==> src/rtl/scan_decoder_pkg.sv <==
// Shared definitions for the scan_decoder slice: mode encodings and FSM state type.
package scan_decoder_pkg;

  localparam logic [1:0] MODE_DIRECT = 2'b00;
  localparam logic [1:0] MODE_SCAN   = 2'b01;
  localparam logic [1:0] MODE_PULSE  = 2'b10;
  localparam logic [1:0] MODE_OFF    = 2'b11;

  typedef enum logic [1:0] {
    ST_IDLE,
    ST_HOLD,
    ST_PULSE,
    ST_SCAN
  } state_t;

endpackage

==> src/rtl/scan_decoder_core.sv <==
// Combinational SEL_W-to-2**SEL_W one-hot decoder with enable, built recursively:
// the MSB splits the enable between two half-width decoders; SEL_W=1 is the leaf.
module decoder_core #(
  parameter int SEL_W = 3
) (
  input  logic                  i_en,
  input  logic [SEL_W-1:0]      i_sel,
  output logic [2**SEL_W-1:0]   o_onehot
);

  generate
    if (SEL_W == 1) begin : g_leaf
      assign o_onehot = {i_en & i_sel[0], i_en & ~i_sel[0]};
    end else begin : g_split
      logic w_en_lo;
      logic w_en_hi;

      assign w_en_hi = i_en &  i_sel[SEL_W-1];
      assign w_en_lo = i_en & ~i_sel[SEL_W-1];

      decoder_core #(.SEL_W(SEL_W-1)) u_lo (
        .i_en     (w_en_lo),
        .i_sel    (i_sel[SEL_W-2:0]),
        .o_onehot (o_onehot[2**(SEL_W-1)-1:0])
      );

      decoder_core #(.SEL_W(SEL_W-1)) u_hi (
        .i_en     (w_en_hi),
        .i_sel    (i_sel[SEL_W-2:0]),
        .o_onehot (o_onehot[2**SEL_W-1:2**(SEL_W-1)])
      );
    end
  endgenerate

endmodule

==> src/rtl/scan_decoder.sv <==
// Registered one-hot decoder with direct-hold, one-shot pulse and free-running scan modes.
// Holds the FSM, dwell/pulse counters and the y/cur_sel output registers.
module scan_decoder
  import scan_decoder_pkg::*;
#(
  parameter int SEL_W     = 3,
  parameter int DWELL     = 4,
  parameter int PULSE_LEN = 2
) (
  input  logic                clk,
  input  logic                rst,
  input  logic                en,
  input  logic [1:0]          mode,
  input  logic [SEL_W-1:0]    sel,
  input  logic                sel_valid,
  output logic                sel_ready,
  output logic [2**SEL_W-1:0] y,
  output logic [SEL_W-1:0]    cur_sel,
  output logic                busy,
  output logic                wrap
);

  localparam int N    = 2**SEL_W;
  localparam int CW_D = $clog2(DWELL + 1);
  localparam int CW_P = $clog2(PULSE_LEN + 1);
  localparam logic [CW_D-1:0] DWELL_LAST = CW_D'(DWELL - 1);
  localparam logic [CW_P-1:0] PULSE_LAST = CW_P'(PULSE_LEN - 1);

  state_t            r_state;
  state_t            w_state_nxt;
  logic [1:0]        r_mode_prev;
  logic [SEL_W-1:0]  r_cur_sel;
  logic [SEL_W-1:0]  w_sel_nxt;
  logic [CW_D-1:0]   r_dwell;
  logic [CW_D-1:0]   w_dwell_nxt;
  logic [CW_P-1:0]   r_pulse;
  logic [CW_P-1:0]   w_pulse_nxt;
  logic              r_wrap;
  logic              w_wrap_nxt;
  logic [N-1:0]      r_y;
  logic [N-1:0]      w_y_nxt;
  logic              w_y_on;
  logic              w_mode_chg;
  logic              w_accept;
  logic              w_resume;

  always_ff @(posedge clk) begin
    if (rst) begin
      r_state     <= ST_IDLE;
      r_mode_prev <= mode;
      r_cur_sel   <= '0;
      r_dwell     <= '0;
      r_pulse     <= '0;
      r_wrap      <= 1'b0;
      r_y         <= '0;
    end else begin
      r_state     <= w_state_nxt;
      r_mode_prev <= mode;
      r_cur_sel   <= w_sel_nxt;
      r_dwell     <= w_dwell_nxt;
      r_pulse     <= w_pulse_nxt;
      r_wrap      <= w_wrap_nxt;
      r_y         <= w_y_nxt;
    end
  end

  // An active state with y cleared means en just returned: re-drive y without counting.
  always_comb begin
    w_state_nxt = r_state;
    w_sel_nxt   = r_cur_sel;
    w_dwell_nxt = r_dwell;
    w_pulse_nxt = r_pulse;
    w_wrap_nxt  = 1'b0;
    w_y_on      = 1'b0;
    w_resume    = (r_y == '0);
    if (w_mode_chg) begin
      w_state_nxt = ST_IDLE;
      w_dwell_nxt = '0;
      w_pulse_nxt = '0;
    end else if (en) begin
      case (r_state)
        ST_IDLE: begin
          if (w_accept && mode == MODE_DIRECT) begin
            w_state_nxt = ST_HOLD;
            w_sel_nxt   = sel;
            w_y_on      = 1'b1;
          end else if (w_accept && mode == MODE_PULSE) begin
            w_state_nxt = ST_PULSE;
            w_sel_nxt   = sel;
            w_pulse_nxt = '0;
            w_y_on      = 1'b1;
          end else if (mode == MODE_SCAN) begin
            w_state_nxt = ST_SCAN;
            w_sel_nxt   = '0;
            w_dwell_nxt = '0;
            w_y_on      = 1'b1;
          end
        end
        ST_HOLD: begin
          w_y_on = 1'b1;
          if (w_accept) w_sel_nxt = sel;
        end
        ST_PULSE: begin
          w_y_on = 1'b1;
          if (!w_resume) begin
            if (r_pulse == PULSE_LAST) begin
              w_state_nxt = ST_IDLE;
              w_pulse_nxt = '0;
              w_y_on      = 1'b0;
            end else begin
              w_pulse_nxt = r_pulse + 1'b1;
            end
          end
        end
        ST_SCAN: begin
          w_y_on = 1'b1;
          if (!w_resume) begin
            if (r_dwell == DWELL_LAST) begin
              w_dwell_nxt = '0;
              w_sel_nxt   = r_cur_sel + 1'b1;
              w_wrap_nxt  = (r_cur_sel == '1);
            end else begin
              w_dwell_nxt = r_dwell + 1'b1;
            end
          end
        end
        default: w_state_nxt = ST_IDLE;
      endcase
    end
  end

  always_comb begin
    w_mode_chg = (mode != r_mode_prev);
    sel_ready  = 1'b0;
    if (en && !w_mode_chg) begin
      if (mode == MODE_DIRECT)
        sel_ready = (r_state == ST_IDLE) || (r_state == ST_HOLD);
      else if (mode == MODE_PULSE)
        sel_ready = (r_state == ST_IDLE);
    end
    w_accept = sel_valid && sel_ready;
    busy     = (r_state == ST_PULSE) || (r_state == ST_SCAN);
  end

  decoder_core #(.SEL_W(SEL_W)) u_core (
    .i_en     (w_y_on),
    .i_sel    (w_sel_nxt),
    .o_onehot (w_y_nxt)
  );

  assign y       = r_y;
  assign cur_sel = r_cur_sel;
  assign wrap    = r_wrap;

endmodule

==> config.mk <==
export PLATFORM = ihp-sg13g2
export DESIGN_NAME = scan_decoder
export DESIGN_NICKNAME = d
export VERILOG_FILES = /design/src/rtl/scan_decoder_pkg.sv /design/src/rtl/scan_decoder_core.sv /design/src/rtl/scan_decoder.sv
export SDC_FILE = /design/constraint.sdc
export NUM_CORES = 1
export LEC_CHECK = 0
export BUFFER_PORTS_ARGS = -buffer_cell sg13g2_buf_2
export CAP_MARGIN = 10
export CORE_MARGIN = 30
export CORE_UTILIZATION = 30
export CTS_BUF_LIST = sg13g2_buf_4 sg13g2_buf_8
export DETAILED_ROUTE_END_ITERATION = 6
export HOLD_SLACK_MARGIN = 0.03
export MAX_ROUTING_LAYER = Metal4
export PLACE_DENSITY = 0.45
export SKIP_CTS_REPAIR_TIMING = 1
export SLEW_MARGIN = 40
export SYNTH_ARGS = -nofsm -noshare
export SYNTH_HDL_FRONTEND = slang
export SYNTH_SLANG_ARGS = --single-unit
==> constraint.sdc <==
create_clock -name clk -period 1.7 [get_ports clk]
set_input_delay 0.085 -clock clk [delete_from_list [all_inputs] [get_ports clk]]
set_output_delay 0.085 -clock clk [all_outputs]
set_load 0.005 [all_outputs]
==> flow_metrics.py, run 1 <==
metrics = {
    "sta": {
        "fin_ws_ps": 205,
        "max_slew_margin_pct": 90.7,
        "drv_fanout": 0,
        "hold_viol": 0,
        "fmax_mhz": 669,
        "max_slew.worst_pin.slew_ps": 233,
        "rsz0062_at_grt": "no",
        "fin_tns_setup_ps": 0,
        "fin_crit_sh_pct": 87.9,
        "fin_skew_ps": 8.25,
        "drv_slew": 0,
        "setup_viol": 0,
        "timing.final.crit_period_ps": 1500,
    },
    "floorplanning": {
        "rows": 22,
        "core_region_area_mm2": 0.00695,
        "dieWidth_um": 144,
        "die_h_um": 144,
        "start_util_pct": 30.4,
        "ios": 23,
        "nWellTaps": 0,
        "die_area_mm2": 0.0207,
    },
    "layout": {
        "n_antenna_cell": 0,
        "design_area_mm2": 0.00260,
        "nets": 195,
        "drive_above_1_share_pct": 16.6,
        "n_fill_cell": 459,
        "syn_to_final_growth_pct": 23.5,
    },
    "drt": {
        "viasPerCell": 5.65,
        "dr_wl_metal3_um": 1820,
        "via_count": 1056,
        "wl_metal2_um": 2700,
        "route.detailed.drc": 0,
        "drtIter0Drc": 81,
        "drt_wl_total_um": 4560,
        "dr_wl_metal4_um": 42,
        "postRouteAntennaNets": 0,
        "dr.pass1.iters": 4,
        "wire_per_inst_um": 24.4,
    },
    "clock_network": {
        "clock-sinks": 21,
        "clockBufferDepth": 2,
        "h-tree-depth": 2,
        "cts_buffers": 5,
        "cts-root-buf": "buf_4",
        "tritoncts": "done",
        "clkTransAtPathRegs_ps": 40,
        "clk_latency_ps": 200,
    },
    "synth": {
        "yosysTopAreaCellShare_pct": 48.8,
        "yosysMostFrequentCell": "dfrbpq_1",
        "syn_area_per_cell_um2": 16.0,
        "synth_area_leaders": "dfrbpq_1, nor4_1, a21oi_1, nor2_1, nand2_1",
        "ys.flop_type": "dfrbpq_1",
        "yosysTopAreaCell": "dfrbpq_1",
        "synth-seq-area-share_pct": 48.8,
        "yosys_warnings": 1,
        "syn_inst": 132,
        "synth.distinct_cells": 28,
        "synth_common_cells": "dfrbpq_1, nor2_1, nand2_1",
        "ys_seq_elements": 21,
        "syn_area_mm2": 0.00211,
    },
    "critical_path": {
        "cp.required_ps": 1730,
        "worstSetupPathType": "input pin to flop",
        "start_kind": "input pin",
        "path_max_fanout": 8,
        "cp.arrival_ps": 1530,
        "cp-end-kind": "flop",
    },
    "placed_design": {
        "place_hpwl_um": 3820,
        "dpl_cell_area_mm2": 0.00247,
        "post-place-ws_ps": 250,
        "place.gp.congestion": 0.587,
        "port_buffers": 22,
    },
    "grt": {
        "grt_usage_pct": 4.54,
        "grt_max_degree": 9,
        "first_global_vias": 1091,
        "antenna_found_initial": 0,
        "grt_pass1_wl_um": 7200,
        "grt_overflow": 0,
    },
    "worst_hold_path": {
        "hold_class": "input pin to flop",
    },
    "pwr": {
        "power.total_w": 0.000972,
        "ir_drop_mv": 1.10,
        "p_leak_nw": 277,
        "p_per_area_mw_per_mm2": 373,
    },
    "status": {
        "status": "complete, no violations",
    },
    "run": {
        "drv_cap": 0,
    },
}
-- logic make-up (layout without fill, tap and decap cells) --
| group | Yosys count | in the layout | share of synthesized area [%] |
|---|---|---|---|
| AND/OR/NAND/NOR | 67 | 67 | 30.2 |
| AO/OA/AOI/OAI | 26 | 26 | 12.6 |
| flip-flops | 21 | 21 | 48.8 |
| buffers and inverters | 10 | 45 | 2.93 |
| XOR/XNOR | 5 | 5 | 3.44 |
| multiplexers | 2 | 2 | 1.72 |
| other | 1 | 21 | 0.344 |
-- area by class of cell --
type / count / area (µm²) / area share, %
sequential: 21 / 1030 / 39.5
multi-input combinational: 100 / 1010 / 38.8
timing repair buffer: 29 / 278 / 10.7
tie: 21 / 152 / 5.85
clock buffer: 5 / 72.6 / 2.79
inverter: 8 / 45.4 / 1.74
clock inverter: 3 / 16.3 / 0.627
-- stage by stage --
step / util [%] / hold WS [ps] / cells
after global routing: 37.5 / 143 / 187
after detailed placement: 35.5 / 237 / 176
after CTS: 36.8 / 19.2 / 184
final: 37.5 / 135 / 187
after global placement: 35.5 / 237 / 176
after floorplan: - / 117 / 152
-- where the power goes --
| group | switching, W | internal [W] |
|---|---|---|
| sequential | 0.00000275 | 0.000670 |
| clock | 0.000118 | 0.000114 |
| combinational | 0.0000400 | 0.0000270 |
| total | 0.000160 | 0.000811 |
-- registers in the layout, indices dropped and copies added, names as in the netlist --
name,flops
r_pulse,2
wrap,1
y,8
r_state,2
r_mode_prev,2
r_dwell,3
cur_sel,3
-- worst paths after layout --
check                                          endpoint  depth (start not counted)  slack [ps]               startpoint
worst max-delay path                    y[0]$_SDFF_PP0_                          8         200                  mode[1]
worst min-delay path                    wrap$_SDFF_PP0_                          3         130                       en
worst max register to register          y[3]$_SDFF_PP0_                          6         290          y[6]$_SDFF_PP0_
worst min register to register  r_pulse[1]$_SDFFE_PP0P_                          2         270  r_pulse[1]$_SDFFE_PP0P_
-- worst max-delay path, stage by stage --
cell	delay [ps]
dlygate4sd3_1	360
buf_2	110
xnor2_1	110
nand3_1	210
a21o_1	190
a221oi_1	220
inv_2	80
nor4_1	160
-- layout by cell type, fill, tap and decap left out --
cell type / instances
a221oi_1: 4
or4_1: 1
nor3_1: 3
nand3_1: 6
mux2_1: 2
nand3b_1: 1
nor2_1: 13
inv_1: 10
nand2_1: 12
a22oi_1: 2
and3_1: 4
nand2b_1: 5
nor2b_1: 3
buf_2: 22
and2_1: 5
a21o_1: 1
xnor2_1: 3
dlygate4sd3_1: 3
buf_4: 5
nor4_1: 10
o21ai_1: 8
dfrbpq_1: 21
nor4_2: 2
tiehi: 21
xor2_1: 2
buf_1: 4
and4_1: 1
or2_2: 1
inv_2: 1
a21oi_1: 11
-- metal layers --
layer	share of wire, %	GRT usage (%)
Metal3	40	4.70
Metal4	0.92	0
Metal2	59	8.88
Metal5	0	-
No activity file was read; power rests on OpenSTA's default activity.
==> run 2: changes to the inputs <==
--- a/config.mk
+++ b/config.mk
@@ -5,6 +5,7 @@
 export SDC_FILE = /design/constraint.sdc
 export NUM_CORES = 1
 export LEC_CHECK = 0
+export ABC_AREA = 1
 export BUFFER_PORTS_ARGS = -buffer_cell sg13g2_buf_2
 export CAP_MARGIN = 10
 export CORE_MARGIN = 30
@@ -13,9 +14,9 @@
 export DETAILED_ROUTE_END_ITERATION = 6
 export HOLD_SLACK_MARGIN = 0.03
 export MAX_ROUTING_LAYER = Metal4
-export PLACE_DENSITY = 0.45
 export SKIP_CTS_REPAIR_TIMING = 1
 export SLEW_MARGIN = 40
 export SYNTH_ARGS = -nofsm -noshare
 export SYNTH_HDL_FRONTEND = slang
+export SYNTH_HIERARCHICAL = 1
 export SYNTH_SLANG_ARGS = --single-unit
==> flow_metrics.py, run 2 <==
metrics = {
    "sta": {
        "max_slew_margin_pct": 90.6,
        "hold_viol": 0,
        "max_slew.worst_pin.slew_ps": 235,
        "timing.final.crit_period_ps": 1510,
        "fin_crit_sh_pct": 88.8,
        "holdWs_ps": 170,
        "rsz0062_at_grt": "no",
        "setup_viol": 0,
        "fin_skew_ps": 9.79,
        "drv_slew": 0,
        "drv_fanout": 0,
        "fmax_mhz": 662,
        "fin_tns_setup_ps": 0,
    },
    "synth": {
        "synth_area_leaders": "dfrbpq_1, nand2_1, nor2_1, a21oi_1, inv_2",
        "syn_area_mm2": 0.00221,
        "synth-seq-area-share_pct": 46.6,
        "syn_area_per_cell_um2": 13.3,
        "yosys_warnings": 10,
        "ys.flop_type": "dfrbpq_1",
        "ys_seq_elements": 21,
        "syn_inst": 166,
        "yosysTopAreaCell": "dfrbpq_1",
        "yosysTopAreaCellShare_pct": 46.6,
        "yosysMostFrequentCell": "nand2_1",
        "synth.distinct_cells": 18,
        "synth_common_cells": "nand2_1, dfrbpq_1, nor2_1",
    },
    "critical_path": {
        "cp-startpoint": "r_mode_prev[1]$_DFF_P_",
        "slowest_stage": "dfrbpq_1",
        "cp-end-kind": "flop",
        "worst_r2r_endpoint": "y[0]$_SDFF_PP0_",
        "path_cells": "xnor2_1 -> nand2_1 -> nor2b_2 -> nand3_1 -> nand2_1 -> nand2_1 -> o21ai_1 -> nand2_1 -> nor2_2 -> inv_2 -> nor2_2 -> inv_2 -> nor2_2 -> nor2b_1",
        "path_max_fanout": 5,
        "worstSetupPathType": "flop to flop",
        "cp_common_cell": "nand2_1",
        "r2r_start": "r_mode_prev[1]$_DFF_P_",
        "worst_path_largest_cell_delay_ps": 190,
        "r2r_slack_ps": 190,
        "start_kind": "flop",
        "cp.arrival_ps": 1570,
        "cp.required_ps": 1760,
        "rr_worst_depth": 14,
    },
    "drt": {
        "via_count": 1047,
        "route.detailed.drc": 0,
        "drt_wl_total_um": 3960,
        "dr.pass1.iters": 4,
        "drtIter0Drc": 39,
        "wire_per_inst_um": 17.9,
        "postRouteAntennaNets": 0,
        "viasPerCell": 4.74,
    },
    "clock_network": {
        "clock-sinks": 21,
        "tritoncts": "done",
        "clk_latency_ps": 190,
        "clockBufferDepth": 2,
        "clkTransAtPathRegs_ps": 50,
        "cts_buffers": 5,
        "cts-root-buf": "buf_4",
        "h-tree-depth": 2,
    },
    "layout": {
        "final_cell_mix": "nand2_1, buf_2, dfrbpq_1, tiehi",
        "n_antenna_cell": 0,
        "drive_above_1_share_pct": 25.8,
        "final_common_cell": "nand2_1",
        "syn_to_final_growth_pct": 22.5,
        "nets": 229,
        "largest_reg_flops": 8,
    },
    "floorplanning": {
        "die_h_um": 146,
        "start_util_pct": 31.1,
        "nWellTaps": 0,
        "ios": 23,
        "rows": 22,
        "core_region_area_mm2": 0.00711,
        "dieWidth_um": 146,
        "die_area_mm2": 0.0212,
    },
    "placed_design": {
        "port_buffers": 22,
        "place_hpwl_um": 3220,
        "place.gp.congestion": 0.613,
    },
    "pwr": {
        "p_per_area_mw_per_mm2": 355,
        "p_int_w": 0.000804,
        "power_frac_comb_pct": 5.8,
        "p_seq_share_pct": 70.0,
        "ir_drop_mv": 1.94,
        "p_leak_nw": 281,
        "switching_share_pct": 16.1,
        "switchingPower_w": 0.000154,
        "pwr-share-clk_pct": 24.2,
    },
    "grt": {
        "grt_max_degree": 9,
        "antenna_found_initial": 0,
        "grt_usage_pct": 3.71,
        "grt_overflow": 0,
        "grt_pass1_wl_um": 6410,
        "first_global_vias": 1129,
    },
    "run": {
        "drv_cap": 0,
    },
    "worst_hold_path": {
        "holdPathStages": 3,
        "hold_end": "r_state[1]$_SDFFE_PP0P_",
        "min_from": "mode[1]",
        "hold_class": "input pin to flop",
    },
    "status": {
        "status": "complete, no violations",
    },
}
-- run 2: cell types whose count changed in the layout (fill, tap and decap cells not counted), moves of 4 or more --
cell      previous run  this run
a221oi_1             4         0
and2_1               5         0
and3_1               4         0
inv_1               10        20
inv_2                1        15
nand2_1             12        31
nand2_2              0         7
nand2b_1             5         1
nor2_1              13        20
nor2_2               0         7
nor2b_1              3        11
nor4_1              10         1
-- run 2: metal layers --
| layer | GRT usage (%) | routed length, µm | part of all wire, % | vias up |
|---|---|---|---|---|
| Metal5 | - | 0 | 0 | - |
| Metal4 | 0 | 4 | 0.10 | 0 |
| Metal3 | 4.49 | 1830 | 46 | 2 |
| Metal2 | 6.42 | 2130 | 54 | 438 |
| Metal1 | - | - | - | 607 |
-- run 2: power by group through the flow --
stage                     Clock (W)  Sequential [W]  Combinational (W)
final                      0.000232        0.000671          0.0000554
after global routing       0.000260        0.000670          0.0000632
after CTS                  0.000243        0.000670          0.0000508
after detailed placement          0        0.000680          0.0000505
after global placement            0        0.000680          0.0000500
after floorplan                   0        0.000679          0.0000331
-- run 2: worst max path at each step --
stage	to	slack [ps]	cells after the start
floorplan	y[0]$_SDFF_PP0_	280	14
global placement	y[4]$_SDFF_PP0_	230	17
detailed placement	y[3]$_SDFF_PP0_	200	14
CTS	y[3]$_SDFF_PP0_	200	13
global route	y[6]$_SDFF_PP0_	30	17
finish	y[0]$_SDFF_PP0_	190	14
-- run 2: cells by family after synthesis --
| logic type | Yosys count | share of synthesized area (%) |
|---|---|---|
| and+or+nand+nor | 85 | 32.2 |
| other | 1 | 0.329 |
| xor gates and xnor gates | 3 | 1.97 |
| buffers and inverters | 33 | 9.46 |
| DFF | 21 | 46.6 |
| AOI/OAI and AO/OA | 23 | 9.46 |
-- run 2: area by class of cell --
| class | instances | area (µm²) |
|---|---|---|
| Timing Repair Buffer | 28 | 270 |
| Tie cell | 21 | 152 |
| Clock buffer | 5 | 72.6 |
| Clock inverter | 3 | 16.3 |
| Multi-Input combinational cell | 111 | 962 |
| Inverter | 32 | 201 |
| Fill cell | 475 | 4400 |
| Sequential cell | 21 | 1030 |
-- run 2: per-stage QoR --
| stage | std cells | power (W) | utilization (%) | setup WS (ps) | cell area, µm² |
|---|---|---|---|---|---|
| after floorplan | 186 | 0.000712 | - | 276 | 2350 |
| after global placement | 210 | 0.000730 | 36.1 | 230 | 2570 |
| after detailed placement | 210 | 0.000730 | 36.1 | 198 | 2570 |
| after CTS | 218 | 0.000964 | 37.4 | 197 | 2650 |
| after global routing | 221 | 0.000993 | 38.0 | 28.8 | 2700 |
| final | 221 | 0.000958 | 38.0 | 190 | 2700 |
-- run 2: worst max-delay path, delay by kind of cell, from the launching register on --
family	cells	cell delay, ps
XOR/XNOR	1	90
AND/OR/NAND/NOR	10	900
AO/OA/AOI/OAI	1	120
flip-flops	1	190
buffers and inverters	2	80
